## src/rtl/run_seq_pkg.sv

```systemverilog
// rtl/run_seq_pkg.sv - shared state type, address defaults and byte helpers for run_sequencer
package run_seq_pkg;

    typedef enum logic [2:0] {
        IDLE,
        LOAD,
        RUN,
        READ,
        FIN
    } seq_state_t;

    // Default data-memory byte addresses of operand A MSB and result MSB.
    localparam logic [7:0] OP_BASE_DEF  = 8'd128;
    localparam logic [7:0] RES_BASE_DEF = 8'd132;

    // Bytes written per job (two 16-bit operands) and bytes read back (one 16-bit result).
    localparam int OP_BYTES  = 4;
    localparam int RES_BYTES = 2;

    // Big-endian byte idx of the packed {op_a, op_b} word: 0 = op_a MSB .. 3 = op_b LSB.
    function automatic logic [7:0] op_byte(input logic [31:0] ops, input logic [1:0] idx);
        logic [7:0] b;
        case (idx)
            2'd0:    b = ops[31:24];
            2'd1:    b = ops[23:16];
            2'd2:    b = ops[15:8];
            default: b = ops[7:0];
        endcase
        return b;
    endfunction

endpackage

```

## src/rtl/seq_watchdog.sv

```systemverilog
// rtl/seq_watchdog.sv - loadable saturating down-counter with clear, enable and terminal-count flag
// Ports:
//   clk, reset    clock, synchronous active-low reset
//   clr           force count to zero
//   load/load_val load a start value (wins over en)
//   en            decrement by one, saturating at zero
//   tc            count is zero
module seq_watchdog #(
    parameter int WIDTH = 16
) (
    input  logic             clk,
    input  logic             reset,
    input  logic             clr,
    input  logic             load,
    input  logic [WIDTH-1:0] load_val,
    input  logic             en,
    output logic             tc
);

    logic [WIDTH-1:0] count;

    always_ff @(posedge clk) begin
        if (!reset || clr) begin
            count <= '0;
        end else if (load) begin
            count <= load_val;
        end else if (en && (count != '0)) begin
            count <= count - WIDTH'(1);
        end
    end

    assign tc = (count == '0);

endmodule

```

## src/rtl/run_sequencer.sv

```systemverilog
// rtl/run_sequencer.sv - load/run/unload job sequencer for the tinyarch core
// Optional build macro: RUN_TIMEOUT_EN (RUN watchdog of TIMEOUT_CYC cycles).
// Ports:
//   clk, reset              clock, synchronous active-low reset
//   start, op_a, op_b       host job request and operands (sampled in IDLE)
//   busy, result_valid      job in progress / one-cycle completion pulse
//   result, cycles          result word and RUN cycle count (held until next start)
//   timeout_err             job aborted by the watchdog
//   core_req, core_done     core hold (1) / run (0) and core completion flag
//   mem_sel, mem_wr_en      data-memory port ownership and byte write strobe
//   mem_addr, mem_wdata     byte address and write data
//   mem_rdata               registered read data, one cycle after mem_addr
module run_sequencer
    import run_seq_pkg::*;
#(
    parameter logic [7:0]  OP_BASE     = OP_BASE_DEF,
    parameter logic [7:0]  RES_BASE    = RES_BASE_DEF,
    parameter int unsigned TIMEOUT_CYC = 25000
) (
    input  logic        clk,
    input  logic        reset,
    input  logic        start,
    input  logic [15:0] op_a,
    input  logic [15:0] op_b,
    output logic        busy,
    output logic        result_valid,
    output logic [15:0] result,
    output logic [15:0] cycles,
    output logic        timeout_err,
    output logic        core_req,
    input  logic        core_done,
    output logic        mem_sel,
    output logic        mem_wr_en,
    output logic [7:0]  mem_addr,
    output logic [7:0]  mem_wdata,
    input  logic [7:0]  mem_rdata
);

    seq_state_t  state, state_n;
    logic [1:0]  idx, idx_n;      // LOAD byte / READ phase; in RUN, 0 marks the first cycle
    logic [31:0] ops, ops_n;      // captured {op_a, op_b}
    logic        wd_tc;
    logic        timeout_hit;
    logic        busy_n, valid_n, core_req_n, mem_sel_n, mem_wr_en_n;
    logic [7:0]  addr_n, wdata_n;

`ifdef RUN_TIMEOUT_EN
    seq_watchdog #(
        .WIDTH(16)
    ) u_watchdog (
        .clk     (clk),
        .reset   (reset),
        .clr     (state == IDLE),
        .load    (state == LOAD),
        .load_val(16'(TIMEOUT_CYC - 1)),
        .en      (state == RUN),
        .tc      (wd_tc)
    );
`else
    // No watchdog: RUN waits for core_done indefinitely, whatever TIMEOUT_CYC says.
    assign wd_tc = 1'b0 && (TIMEOUT_CYC != 0);
`endif

    always_comb begin
        state_n     = state;
        idx_n       = idx;
        ops_n       = ops;
        timeout_hit = 1'b0;
        case (state)
            IDLE: begin
                if (start) begin
                    state_n = LOAD;
                    idx_n   = '0;
                    ops_n   = {op_a, op_b};
                end
            end
            LOAD: begin
                if (idx == 2'(OP_BYTES - 1)) begin
                    state_n = RUN;
                    idx_n   = '0;
                end else begin
                    idx_n = idx + 2'd1;
                end
            end
            RUN: begin
                // A done still high from the previous job is masked on the first cycle.
                if (idx == '0) begin
                    idx_n = 2'd1;
                end
                if ((idx != '0) && core_done) begin
                    state_n = READ;
                    idx_n   = '0;
                end else if (wd_tc) begin
                    state_n     = FIN;
                    timeout_hit = 1'b1;
                end
            end
            READ: begin
                if (idx == 2'(RES_BYTES)) begin
                    state_n = FIN;
                end else begin
                    idx_n = idx + 2'd1;
                end
            end
            FIN:     state_n = IDLE;
            default: state_n = IDLE;
        endcase

        // Outputs are decoded from the next state and registered with it.
        busy_n      = (state_n != IDLE);
        valid_n     = 1'b0;
        core_req_n  = 1'b1;
        mem_sel_n   = 1'b0;
        mem_wr_en_n = 1'b0;
        addr_n      = '0;
        wdata_n     = '0;
        case (state_n)
            LOAD: begin
                mem_sel_n   = 1'b1;
                mem_wr_en_n = 1'b1;
                addr_n      = OP_BASE + {6'd0, idx_n};
                wdata_n     = op_byte(ops_n, idx_n);
            end
            RUN:  core_req_n = 1'b0;
            READ: begin
                mem_sel_n = 1'b1;
                addr_n    = (idx_n == '0) ? RES_BASE : RES_BASE + 8'd1;
            end
            FIN:  valid_n = 1'b1;
            default: ;
        endcase
    end

    always_ff @(posedge clk) begin
        if (!reset) begin
            state        <= IDLE;
            idx          <= '0;
            ops          <= '0;
            busy         <= 1'b0;
            result_valid <= 1'b0;
            core_req     <= 1'b1;
            mem_sel      <= 1'b0;
            mem_wr_en    <= 1'b0;
            mem_addr     <= '0;
            mem_wdata    <= '0;
            result       <= '0;
            cycles       <= '0;
            timeout_err  <= 1'b0;
        end else begin
            state        <= state_n;
            idx          <= idx_n;
            ops          <= ops_n;
            busy         <= busy_n;
            result_valid <= valid_n;
            core_req     <= core_req_n;
            mem_sel      <= mem_sel_n;
            mem_wr_en    <= mem_wr_en_n;
            mem_addr     <= addr_n;
            mem_wdata    <= wdata_n;

            if ((state == IDLE) && start) begin
                cycles      <= '0;
                timeout_err <= 1'b0;
            end else if ((state == RUN) && (cycles != 16'hFFFF)) begin
                cycles <= cycles + 16'd1;
            end

            if (timeout_hit) begin
                timeout_err <= 1'b1;
                result      <= '0;
            end

            // Read data lags the address by one cycle: MSB arrives in r1, LSB in r2.
            if ((state == READ) && (idx == 2'd1)) begin
                result[15:8] <= mem_rdata;
            end
            if ((state == READ) && (idx == 2'd2)) begin
                result[7:0] <= mem_rdata;
            end
        end
    end

endmodule
```

## config.mk

```make
export PLATFORM = ihp-sg13g2
export DESIGN_NAME = run_sequencer
export DESIGN_NICKNAME = d
export VERILOG_FILES = /design/src/rtl/run_seq_pkg.sv /design/src/rtl/seq_watchdog.sv /design/src/rtl/run_sequencer.sv
export SDC_FILE = /design/constraint.sdc
export NUM_CORES = 1
export LEC_CHECK = 0
export ABC_AREA = 0
export BUFFER_PORTS_ARGS = -buffer_cell sg13g2_buf_2
export CORE_ASPECT_RATIO = 1.75
export CORE_UTILIZATION = 54
export DETAILED_ROUTE_END_ITERATION = 10
export GPL_TIMING_DRIVEN = 0
export PLACE_DENSITY = 0.82
export SLEW_MARGIN = 10
export SYNTH_ARGS = -nofsm -noshare
export SYNTH_HDL_FRONTEND = slang
export SYNTH_SLANG_ARGS = --single-unit
```

## constraint.sdc

```tcl
create_clock -name clk -period 1.6 [get_ports clk]
set_input_delay 0.4 -clock clk [delete_from_list [all_inputs] [get_ports clk]]
set_output_delay 0.4 -clock clk [all_outputs]
set_load 0.005 [all_outputs]
```

==> results.yml, run 1 <==
status:
  status: "finished, violations left"
  violations: "max-fanout violations"
routing:
  via_per_inst: 5.07
  dr_total_vias: 3011
  first_iter_violations: 153
  first_pass_iters: 4
  route.metal4.wl_microns: 358
  ant_nets: 0
  wl_per_cell_microns: 24.5
  drc_errors: 0
  dr_wl_metal3_microns: 5020
  wl_microns: 14600
  wl_metal2_microns: 9180
worst_setup_path:
  start_kind: "flop"
  worstReg2RegStart: "mem_sel"
  endpoint: "mem_wdata[7]"
  cp-end-kind: "flop"
  r2r-end: "mem_wdata[7]"
  reg2reg_depth: 8
  crit_path_start: "mem_sel"
  worstPathRequired_ns: 1.76
  critical_path_peak_fanout: 8
  crit_type: "reg2reg"
  rrSetupSlack_ns: 0.11
  cp_data_arrival_time_ns: 1.64
global_route:
  grt_pass1_vias: 3094
  grt_remaining_overflow: 0
  grt_pass1_wl_microns: 21900
  grt_max_degree: 17
  antenna_found_initial: 0
  grt.total_usage_pct: 8.82
cts:
  cts_tree: "done"
  htree_num_levels: 4
  clk_pin_slew_ns: 0.03
  clock_latency_ns: 0.29
  numCtsBuffers: 17
  root_buffer: "buf_8"
  clockBufferDepth: 2
  clock_sinks: 84
  hold_buffers: 0
floorplan:
  fp.dieW_microns: 122
  pin_count: 98
  nWellTaps: 0
  die_area_sq_mm: 0.0229
  initial_utilization_pct: 56.2
  coreArea_sq_mm: 0.0127
  rows: 39
  die_h_microns: 187
pwr:
  vdd_drop_max_mv: 5.35
  power_density_mw_per_mm2: 569
  leakage_uw: 0.257
synth:
  yosysTopAreaCell: "dfrbpq_1"
  synth_top_area_share_pct: 57.5
  synth.avg_cell_area_sq_um: 19.7
  syn_area_sq_mm: 0.00716
  synth_comb_area_leader: "simple AND/OR/NAND/NOR gates"
  synth_area_leaders: "dfrbpq_1 57%, mux2_1 15%, and2_1 6.7%"
  netlist_instances: 363
  yosysWarningCount: 1
  synth.area.mux_share_pct: 14.7
  synth-xor-area-share_pct: 2.23
  synth_compound_area_share_pct: 3.93
  synthSimpleGateAreaFrac_pct: 18.4
  ys_seq_area_share_pct: 57.5
  yosys.cell_types.count: 28
  synth_seq_cells: 84
finish:
  layout_commonest_cell: "buf_2"
  diodes: 0
  area_growth_pct: 34.8
  fin_util_pct: 75.8
  final_layout_size_suffix_gt1_share_pct: 22.7
  finalNetCount: 628
  final_cell_mix: "107 x buf_2, 84 x dfrbpq_1, 84 x tiehi"
  fill_cells: 560
timing:
  worst_pin_slew_ns: 0.363
  hold_viol: 0
  finalMaxSlewViolations: 0
  slew_headroom_pct: 85.5
  finalSetupViolCount: 0
  period_share_pct: 92.9
  fin_skew_ns: 0.00757
  min_period_ns: 1.49
  fin_ws_ns: 0.114
  fmax_mhz: 673
  drv_fanout: 1
placement:
  routabilityCongestion: 0.518
  place_ws_ns: -0.302
  hpwl_microns: 11400
  io_buffer_count: 92
worst_hold_path:
  min_path_type: "reg2reg"
job:
  max_cap_violations: 0
power by group:
group | internal (uW) | switching, uW
logic | 184 | 178
clock network | 1520 | 664
registers | 2930 | 17.9
cell usage after synthesis, drive strengths merged:
cell and n:
and2 53, nand2 18, xnor2 7, and4 1, inv 7, or2 4
nand3b 2, nor3 5, dfrbpq 84, nand3 9, tiehi 1, or3 1
nor2b 12, mux2 58, xor2 4, nand4 5, nor2 25, and3 3
nand2b 8, nor4 1, o21ai 17, tielo 1, buf 23, a21oi 14
worst max-delay path, cell delays in order, from the launching register on:
cell	delay, ns
dfrbpq_1	0.23
buf_1	0.12
buf_1	0.15
or2_1	0.14
nand4_1	0.19
inv_1	0.09
nand3_1	0.10
buf_1	0.18
o21ai_1	0.13
worst min-delay path by stage:
| stage | start | to | cells after the start |
|---|---|---|---|
| final | cycles[15] | cycles[15] | 2 |
| after global routing | reset | mem_sel | 3 |
| after CTS | reset | mem_sel | 3 |
| after detailed placement | cycles[9] | cycles[9] | 2 |
| after global placement | cycles[15] | cycles[15] | 2 |
| after floorplan | cycles[15] | cycles[15] | 2 |
final cells by class:
cell class | instances | area [sq um] | area share (%)
clock inverters | 12 | 65.3 | 0.677
clock buffers | 17 | 749 | 7.76
plain buffers | 23 | 187 | 1.94
inverters | 7 | 38.1 | 0.395
flip-flops and latches | 84 | 4120 | 42.6
tie cells | 89 | 646 | 6.69
repair buffers | 115 | 1030 | 10.7
multi-input cells | 247 | 2820 | 29.2
flip-flops by register name (all words and copies together) (netlist names):
name,count
state,1
mem_addr,4
mem_wr_en,1
result_valid,1
mem_sel,1
busy,1
core_req,1
result,16
ops,32
cycles,16
idx,2
mem_wdata,8
layer usage:
layer | global-route usage [%] | vias to the layer above | part of all wire (%)
Metal5 | 0 | - | 0.041
Metal1 | - | 1642 | -
Metal2 | 25.3 | 1301 | 63
Metal3 | 11.1 | 66 | 34
Metal4 | 0.0964 | 2 | 2.5
cell families (layout without fill, tap and decap cells):
logic type | Yosys count | count (layout)
other cells | 2 | 89
xor+xnor | 11 | 11
simple gates | 147 | 147
compound gates | 31 | 31
flops | 84 | 84
buf+inv | 30 | 174
mux | 58 | 58
through the flow:
stage	cell area [sq um]	TNS, ns	hold slack (ns)	power (uW)	instances
final	9650	0	0.323	5490	594
after global routing	9650	-0.0106	0.318	5650	594
after CTS	9600	0	0.316	5520	589
after detailed placement	8750	-3.23	0.314	3320	559
after global placement	8630	0	0.306	3290	542
after floorplan	7790	0	0.297	3200	450
repair_timing:
action	4_1_cts	5_1_grt
setup endpoints to repair	25	32
gates cloned	0	0
pin swaps	0	1
setup buffers	1	5
gates resized for setup	10	6
Note: power is estimated with default switching activity, not from simulation.
==> inputs of run 2 (changes only) <==
--- a/config.mk
+++ b/config.mk
@@ -5,13 +5,13 @@
 export SDC_FILE = /design/constraint.sdc
 export NUM_CORES = 1
 export LEC_CHECK = 0
-export ABC_AREA = 0
+export ABC_AREA = 1
 export BUFFER_PORTS_ARGS = -buffer_cell sg13g2_buf_2
 export CORE_ASPECT_RATIO = 1.75
 export CORE_UTILIZATION = 54
 export DETAILED_ROUTE_END_ITERATION = 10
 export GPL_TIMING_DRIVEN = 0
-export PLACE_DENSITY = 0.82
+export PLACE_DENSITY = 0.81
 export SLEW_MARGIN = 10
 export SYNTH_ARGS = -nofsm -noshare
 export SYNTH_HDL_FRONTEND = slang
==> run 2 against run 1 <==
The run ends with max-fanout violations, negative setup slack unresolved. Clock power about the same. Hold slack worse by 0.039 ns. Highest routed layer unchanged. Die area increased by 0.33%. Global-route usage increased by 1.3 points. Sequential share of layout area decreased by 2.2 points. Critical path depth rose by 4. Combinational power is 17% higher. Non-clock buffer count rose by 27. Final cell count increased by 20%. Flip-flop and latch count did not move. Register-to-register slack worse by 0.20 ns.
==> results.yml, run 2 <==
status:
  status: "finished, violations left"
  violations: "max-fanout violations, negative setup slack"
worst_setup_path:
  endpoint: "cycles[0]"
  worstReg2RegStart: "cycles[1]"
  reg2reg_depth: 12
  rrSetupSlack_ns: -0.09
  cp_data_arrival_time_ns: 1.86
  start_kind: "flop"
  crit_path_start: "cycles[1]"
  worstPathRequired_ns: 1.78
  cp-end-kind: "flop"
  r2r-end: "cycles[0]"
  critical_path_peak_fanout: 3
  crit_type: "reg2reg"
synth:
  synth_top_area_share_pct: 57.2
  synth_seq_cells: 84
  yosysWarningCount: 1
  yosys.cell_types.count: 25
  synthSimpleGateAreaFrac_pct: 23.8
  synth_compound_area_share_pct: 11.6
  yosysTopAreaCell: "dfrbpq_1"
  synth.area.mux_share_pct: 0
  ys_seq_area_share_pct: 57.2
  synth-xor-area-share_pct: 1.01
  synth.avg_cell_area_sq_um: 15.7
  synth.top_cells.by_count: "84 x dfrbpq_1, 75 x nor2_1, 57 x o21ai_1"
  syn_area_sq_mm: 0.00719
  synth_most_common_cell: "dfrbpq_1"
  ys.flop_type: "dfrbpq_1"
  netlist_instances: 458
  synth_area_leaders: "dfrbpq_1 57%, nor2_1 7.6%, o21ai_1 7.2%"
  synth_comb_area_leader: "simple AND/OR/NAND/NOR gates"
routing:
  ant_nets: 0
  route.metal4.wl_microns: 1270
  first_iter_violations: 298
  dr_total_vias: 3831
  first_pass_iters: 4
  via_per_inst: 5.37
  dr_wl_metal3_microns: 5570
  wl_microns: 17000
  drc_errors: 0
  wl_per_cell_microns: 23.8
  wl_metal2_microns: 10200
floorplan:
  pin_count: 98
  nWellTaps: 0
  die_h_microns: 188
  fp.dieW_microns: 122
  initial_utilization_pct: 54.7
  coreArea_sq_mm: 0.0131
  die_area_sq_mm: 0.0229
  rows: 40
placement:
  place_ws_ns: -0.379
  routabilityCongestion: 0.500
  io_buffer_count: 91
  hpwl_microns: 12400
  dp.cells: 659
timing:
  drv_fanout: 1
  rsz0062_at_grt: "yes"
  slew_headroom_pct: 90.4
  fin_skew_ns: 0.00929
  min_period_ns: 1.69
  period_share_pct: 105
  holdWs_ns: 0.285
  hold_viol: 0
  finalMaxSlewViolations: 0
  fmax_mhz: 593
  fin_ws_ns: -0.0865
  worst_pin_slew_ns: 0.240
  finalSetupViolCount: 14
finish:
  finalNetCount: 748
  fill_cells: 552
  final_cell_mix: "100 x buf_2, 84 x tiehi, 78 x dfrbpq_1"
  top_regs: "ops (32), cycles (16), result (16)"
  largest_reg_flops: 32
  multi_input_area_sq_mm: 0.00281
  fin_util_pct: 77.6
  final_layout_size_suffix_gt1_share_pct: 25.8
  area_growth_pct: 41.8
  diodes: 0
  layout_commonest_cell: "buf_2"
  ff_latch_area_sq_mm: 0.00413
  finalNonFillerCells: 714
  top_register: "ops"
cts:
  clock_latency_ns: 0.30
  clock_sinks: 84
  clockBufferDepth: 2
  htree_num_levels: 4
  root_buffer: "buf_8"
  numCtsBuffers: 17
  cts_tree: "done"
  clk_pin_slew_ns: 0.03
pwr:
  internal_power_uw: 4650
  swShare_pct: 16.9
  pwr-share-clk_pct: 39.1
  switching_power_uw: 944
  power_frac_seq_pct: 53.3
  power_density_mw_per_mm2: 548
  p_comb_share_pct: 7.6
  vdd_drop_max_mv: 6.40
  leakage_uw: 0.259
  design_power_total_uw: 5590
global_route:
  antenna_found_initial: 0
  grt_pass1_wl_microns: 25200
  grt.total_usage_pct: 10.1
  grt_max_degree: 17
  grt_pass1_vias: 3699
  grt_remaining_overflow: 0
worst_hold_path:
  min_path_cells: 2
  min_path_type: "reg2reg"
job:
  max_cap_violations: 0
==> run 2: cell types whose count changed in the layout (fill, tap and decap cells not counted), sizes merged, moves of 5 or more <==
cell and delta:
mux2 -58, nor2 +51, and2 -50, o21ai +40, inv +37, nand2b +32, buf +27, nand2 +21
nor3 +19, a21oi +18, nand3 +5, nor2b -5
==> run 2: cell type report <==
type,instances,area share (%)
buffer,24,2.05
clock buffer,17,7.35
clock inverter,12,0.641
inverter,44,2.40
multi-input combinational,303,27.5
sequential,84,40.5
tie,89,6.33
timing repair buffer,141,13.2
==> run 2: metal layers <==
metal | GRT usage, % | share of wire (%) | vias to the layer above
Metal5 | 0 | 0.029 | -
Metal4 | 0.659 | 7.5 | 2
Metal3 | 11.7 | 33 | 181
Metal2 | 29.6 | 60 | 1689
Metal1 | - | - | 1959
==> run 2: kinds of logic (layout without fill, tap and decap cells) <==
group | after synthesis | in the layout
xor gates and xnor gates | 5 | 5
AOI/OAI and AO/OA | 91 | 91
and+or+nand+nor | 207 | 207
other | 2 | 89
DFF | 84 | 84
buffers and inverters | 69 | 238
==> run 2: worst min path at each step <==
stage / start / to
after detailed placement: result[6] / result[6]
after CTS: result[6] / result[6]
after floorplan: result[0] / result[0]
final: result[6] / result[6]
after global placement: result[13] / result[13]
after global routing: reset / result[15]
==> run 2: worst max-delay path: stages (launching register included) <==
cell and delay [ns]:
dfrbpq_2 0.20, nand2_2 0.07, nor3_2 0.12, nand4_1 0.18, nor3_2 0.13, nand3_1 0.14, nor3_2 0.14, nand3_1 0.15
buf_4 0.12, buf_8 0.08, buf_1 0.08, nand3_1 0.08, a21oi_2 0.08
==> run 2: what timing repair did <==
item                                   4_1_cts  5_1_grt
setup buffers                               20       10
cloned                                       0        0
hold buffers                                 0        0
gates resized for setup                     47       39
pin swaps                                   15       16
setup endpoints to repair                   25       24
endpoints found under the hold margin        0        0
==> run 2: metrics by stage <==
step / instance area, sq um / setup TNS [ns]
after floorplan: 7820 / 0
after global placement: 8650 / -2.93
after detailed placement: 8810 / -7.99
after CTS: 9980 / -0.437
after global routing: 10200 / -2.23
final: 10200 / -0.562
==> run 2: power by group through the flow <==
stage	Clock, uW	Combinational (uW)	Sequential, uW
after floorplan	0	212	3000
after global placement	0	334	3000
after detailed placement	0	362	3000
after CTS	2220	389	2980
after global routing	2290	464	2990
final	2190	424	2980
==> inputs of run 3 (changes only) <==
--- a/config.mk
+++ b/config.mk
@@ -8,10 +8,10 @@
 export ABC_AREA = 1
 export BUFFER_PORTS_ARGS = -buffer_cell sg13g2_buf_2
 export CORE_ASPECT_RATIO = 1.75
-export CORE_UTILIZATION = 54
+export CORE_UTILIZATION = 40
+export CTS_CLUSTER_SIZE = 5
 export DETAILED_ROUTE_END_ITERATION = 10
 export GPL_TIMING_DRIVEN = 0
-export PLACE_DENSITY = 0.81
 export SLEW_MARGIN = 10
 export SYNTH_ARGS = -nofsm -noshare
 export SYNTH_HDL_FRONTEND = slang
==> run 3 against run 2 <==
The flow still finishes with violations (max-fanout violations, negative setup slack). Hold slack better by 0.0012 ns. Sequential share of layout area down 0.35 points. Clock skew shrank 0.0053 ns. Flip-flop and latch count did not move. Routed wire length increased by 0.54%. Register-to-register slack gained 0.07 ns. Combinational power fell by 2%. Critical path depth grew 1. Global-route usage down 1.9 points. Critical path type unchanged. Critical endpoint is now cycles[7].
==> results.yml, run 3 (synthesis gave the netlist of run 2 again) <==
finish:
  fill_cells: 975
  fin_util_pct: 58.7
  finalNetCount: 763
  layout_commonest_cell: "buf_2"
  fin_area_sq_mm: 0.0103
  final_cell_mix: "100 x buf_2, 84 x tiehi, 79 x dfrbpq_1"
  top_regs: "ops (32), cycles (16), result (16)"
  final_layout_size_suffix_gt1_share_pct: 24.8
  area_growth_pct: 43.0
  largest_reg_flops: 32
  finalNonFillerCells: 729
  top_register: "ops"
  diodes: 0
cts:
  clock_sinks: 84
  cts_tree: "done"
  htree_num_levels: 4
  numCtsBuffers: 17
  root_buffer: "buf_8"
  clk_pin_slew_ns: 0.03
  clock_latency_ns: 0.30
  clockBufferDepth: 2
worst_setup_path:
  cp-end-kind: "flop"
  critical_path_peak_fanout: 8
  worstPathRequired_ns: 1.78
  rrSetupSlack_ns: -0.01
  cp_data_arrival_time_ns: 1.79
  start_kind: "flop"
  crit_type: "reg2reg"
floorplan:
  nWellTaps: 0
  rows: 46
  die_area_sq_mm: 0.0290
  pin_count: 98
  initial_utilization_pct: 41.0
  coreArea_sq_mm: 0.0175
  fp.dieW_microns: 136
  die_h_microns: 212
routing:
  wl_per_cell_microns: 23.5
  wl_microns: 17100
  first_iter_violations: 194
  via_per_inst: 5.23
  drc_errors: 0
  ant_nets: 0
  dr_total_vias: 3810
  first_pass_iters: 4
timing:
  fin_skew_ns: 0.00401
  fmax_mhz: 620
  tns_ns: -0.0317
  finalSetupViolCount: 4
  min_period_ns: 1.61
  rsz0062_at_grt: "yes"
  period_share_pct: 101
  slew_headroom_pct: 90.2
  drv_fanout: 1
  finalMaxSlewViolations: 0
  worst_pin_slew_ns: 0.245
  fin_ws_ns: -0.0125
  hold_viol: 0
global_route:
  antenna_found_initial: 0
  grt_pass1_vias: 3820
  grt.total_usage_pct: 8.15
  grt_pass1_wl_microns: 25500
  grt_max_degree: 17
  grt_remaining_overflow: 0
pwr:
  internal_power_uw: 4650
  design_power_total_uw: 5610
  pwr-share-clk_pct: 39.5
  power_frac_seq_pct: 53.1
  leakage_uw: 0.511
  swShare_pct: 17.2
  power_density_mw_per_mm2: 546
  vdd_drop_max_mv: 7.76
  p_comb_share_pct: 7.4
  switching_power_uw: 962
placement:
  io_buffer_count: 91
  hpwl_microns: 13000
  dp.cells: 659
  placed_area_sq_mm: 0.00881
  routabilityCongestion: 0.495
worst_hold_path:
  min_path_type: "reg2reg"
job:
  max_cap_violations: 0
status:
  violations: "max-fanout violations, negative setup slack"
  status: "finished, violations left"
run 3: cell count changes in the layout (fill, tap and decap cells not counted), sizes merged:
| cell | change |
|---|---|
| buf | +15 |
run 3: layout make-up:
type	count	area, sq um	share of cell area (%)
plain buffers	24	212	2.06
clock buffers	17	749	7.29
clock inverters	12	65.3	0.635
inverters	44	247	2.40
multi-input cells	303	2800	27.2
flip-flops and latches	84	4120	40.1
tie cells	89	646	6.28
repair buffers	156	1440	14.0
run 3: final timing paths:
check                           cells past startpoint  startpoint         end
worst min register to register                      2  result[15]  result[15]
worst max-delay path                               13   cycles[1]   cycles[7]
worst max register to register                     13   cycles[1]   cycles[7]
worst min-delay path                                2  result[15]  result[15]
run 3: timing repair:
action / in CTS / in global routing
pin swaps: 14 / 22
gates cloned: 0 / 0
endpoints found under the setup margin: 32 / 24
resized for setup: 36 / 45
hold buffers: 0 / 0
setup buffers: 42 / 9
run 3: power groups by stage:
| stage | combinational [uW] | sequential, uW | clock [uW] |
|---|---|---|---|
| floorplan | 212 | 3000 | 0 |
| global placement | 339 | 3000 | 0 |
| detailed placement | 365 | 3000 | 0 |
| CTS | 382 | 2980 | 2240 |
| global route | 463 | 2980 | 2330 |
| finish | 416 | 2980 | 2210 |
run 3: critical path: stages, from the launching register on:
cell	delay (ns)
dfrbpq_2	0.19
nand2_2	0.07
nor3_2	0.12
nand4_1	0.16
nor3_2	0.12
nand3_1	0.15
nor3_2	0.14
nand3_1	0.13
buf_4	0.12
buf_8	0.08
buf_16	0.07
nand3_1	0.03
nand2_1	0.05
nor2_1	0.05
run 3: through the flow:
step / hold slack (ns) / setup slack (ns)
after floorplan: 0.273 / 0.123
after global placement: 0.275 / -0.371
after detailed placement: 0.279 / -0.446
after CTS: 0.281 / 0.00259
after global routing: 0.284 / -0.165
final: 0.286 / -0.0125
run 3: per-layer routing:
| layer | global-route usage [%] | share of wire, % | wire (microns) |
|---|---|---|---|
| Metal5 | 0 | 0 | 0 |
| Metal4 | 0.405 | 4.1 | 710 |
| Metal3 | 10.3 | 36 | 6130 |
| Metal2 | 23.1 | 60 | 10300 |
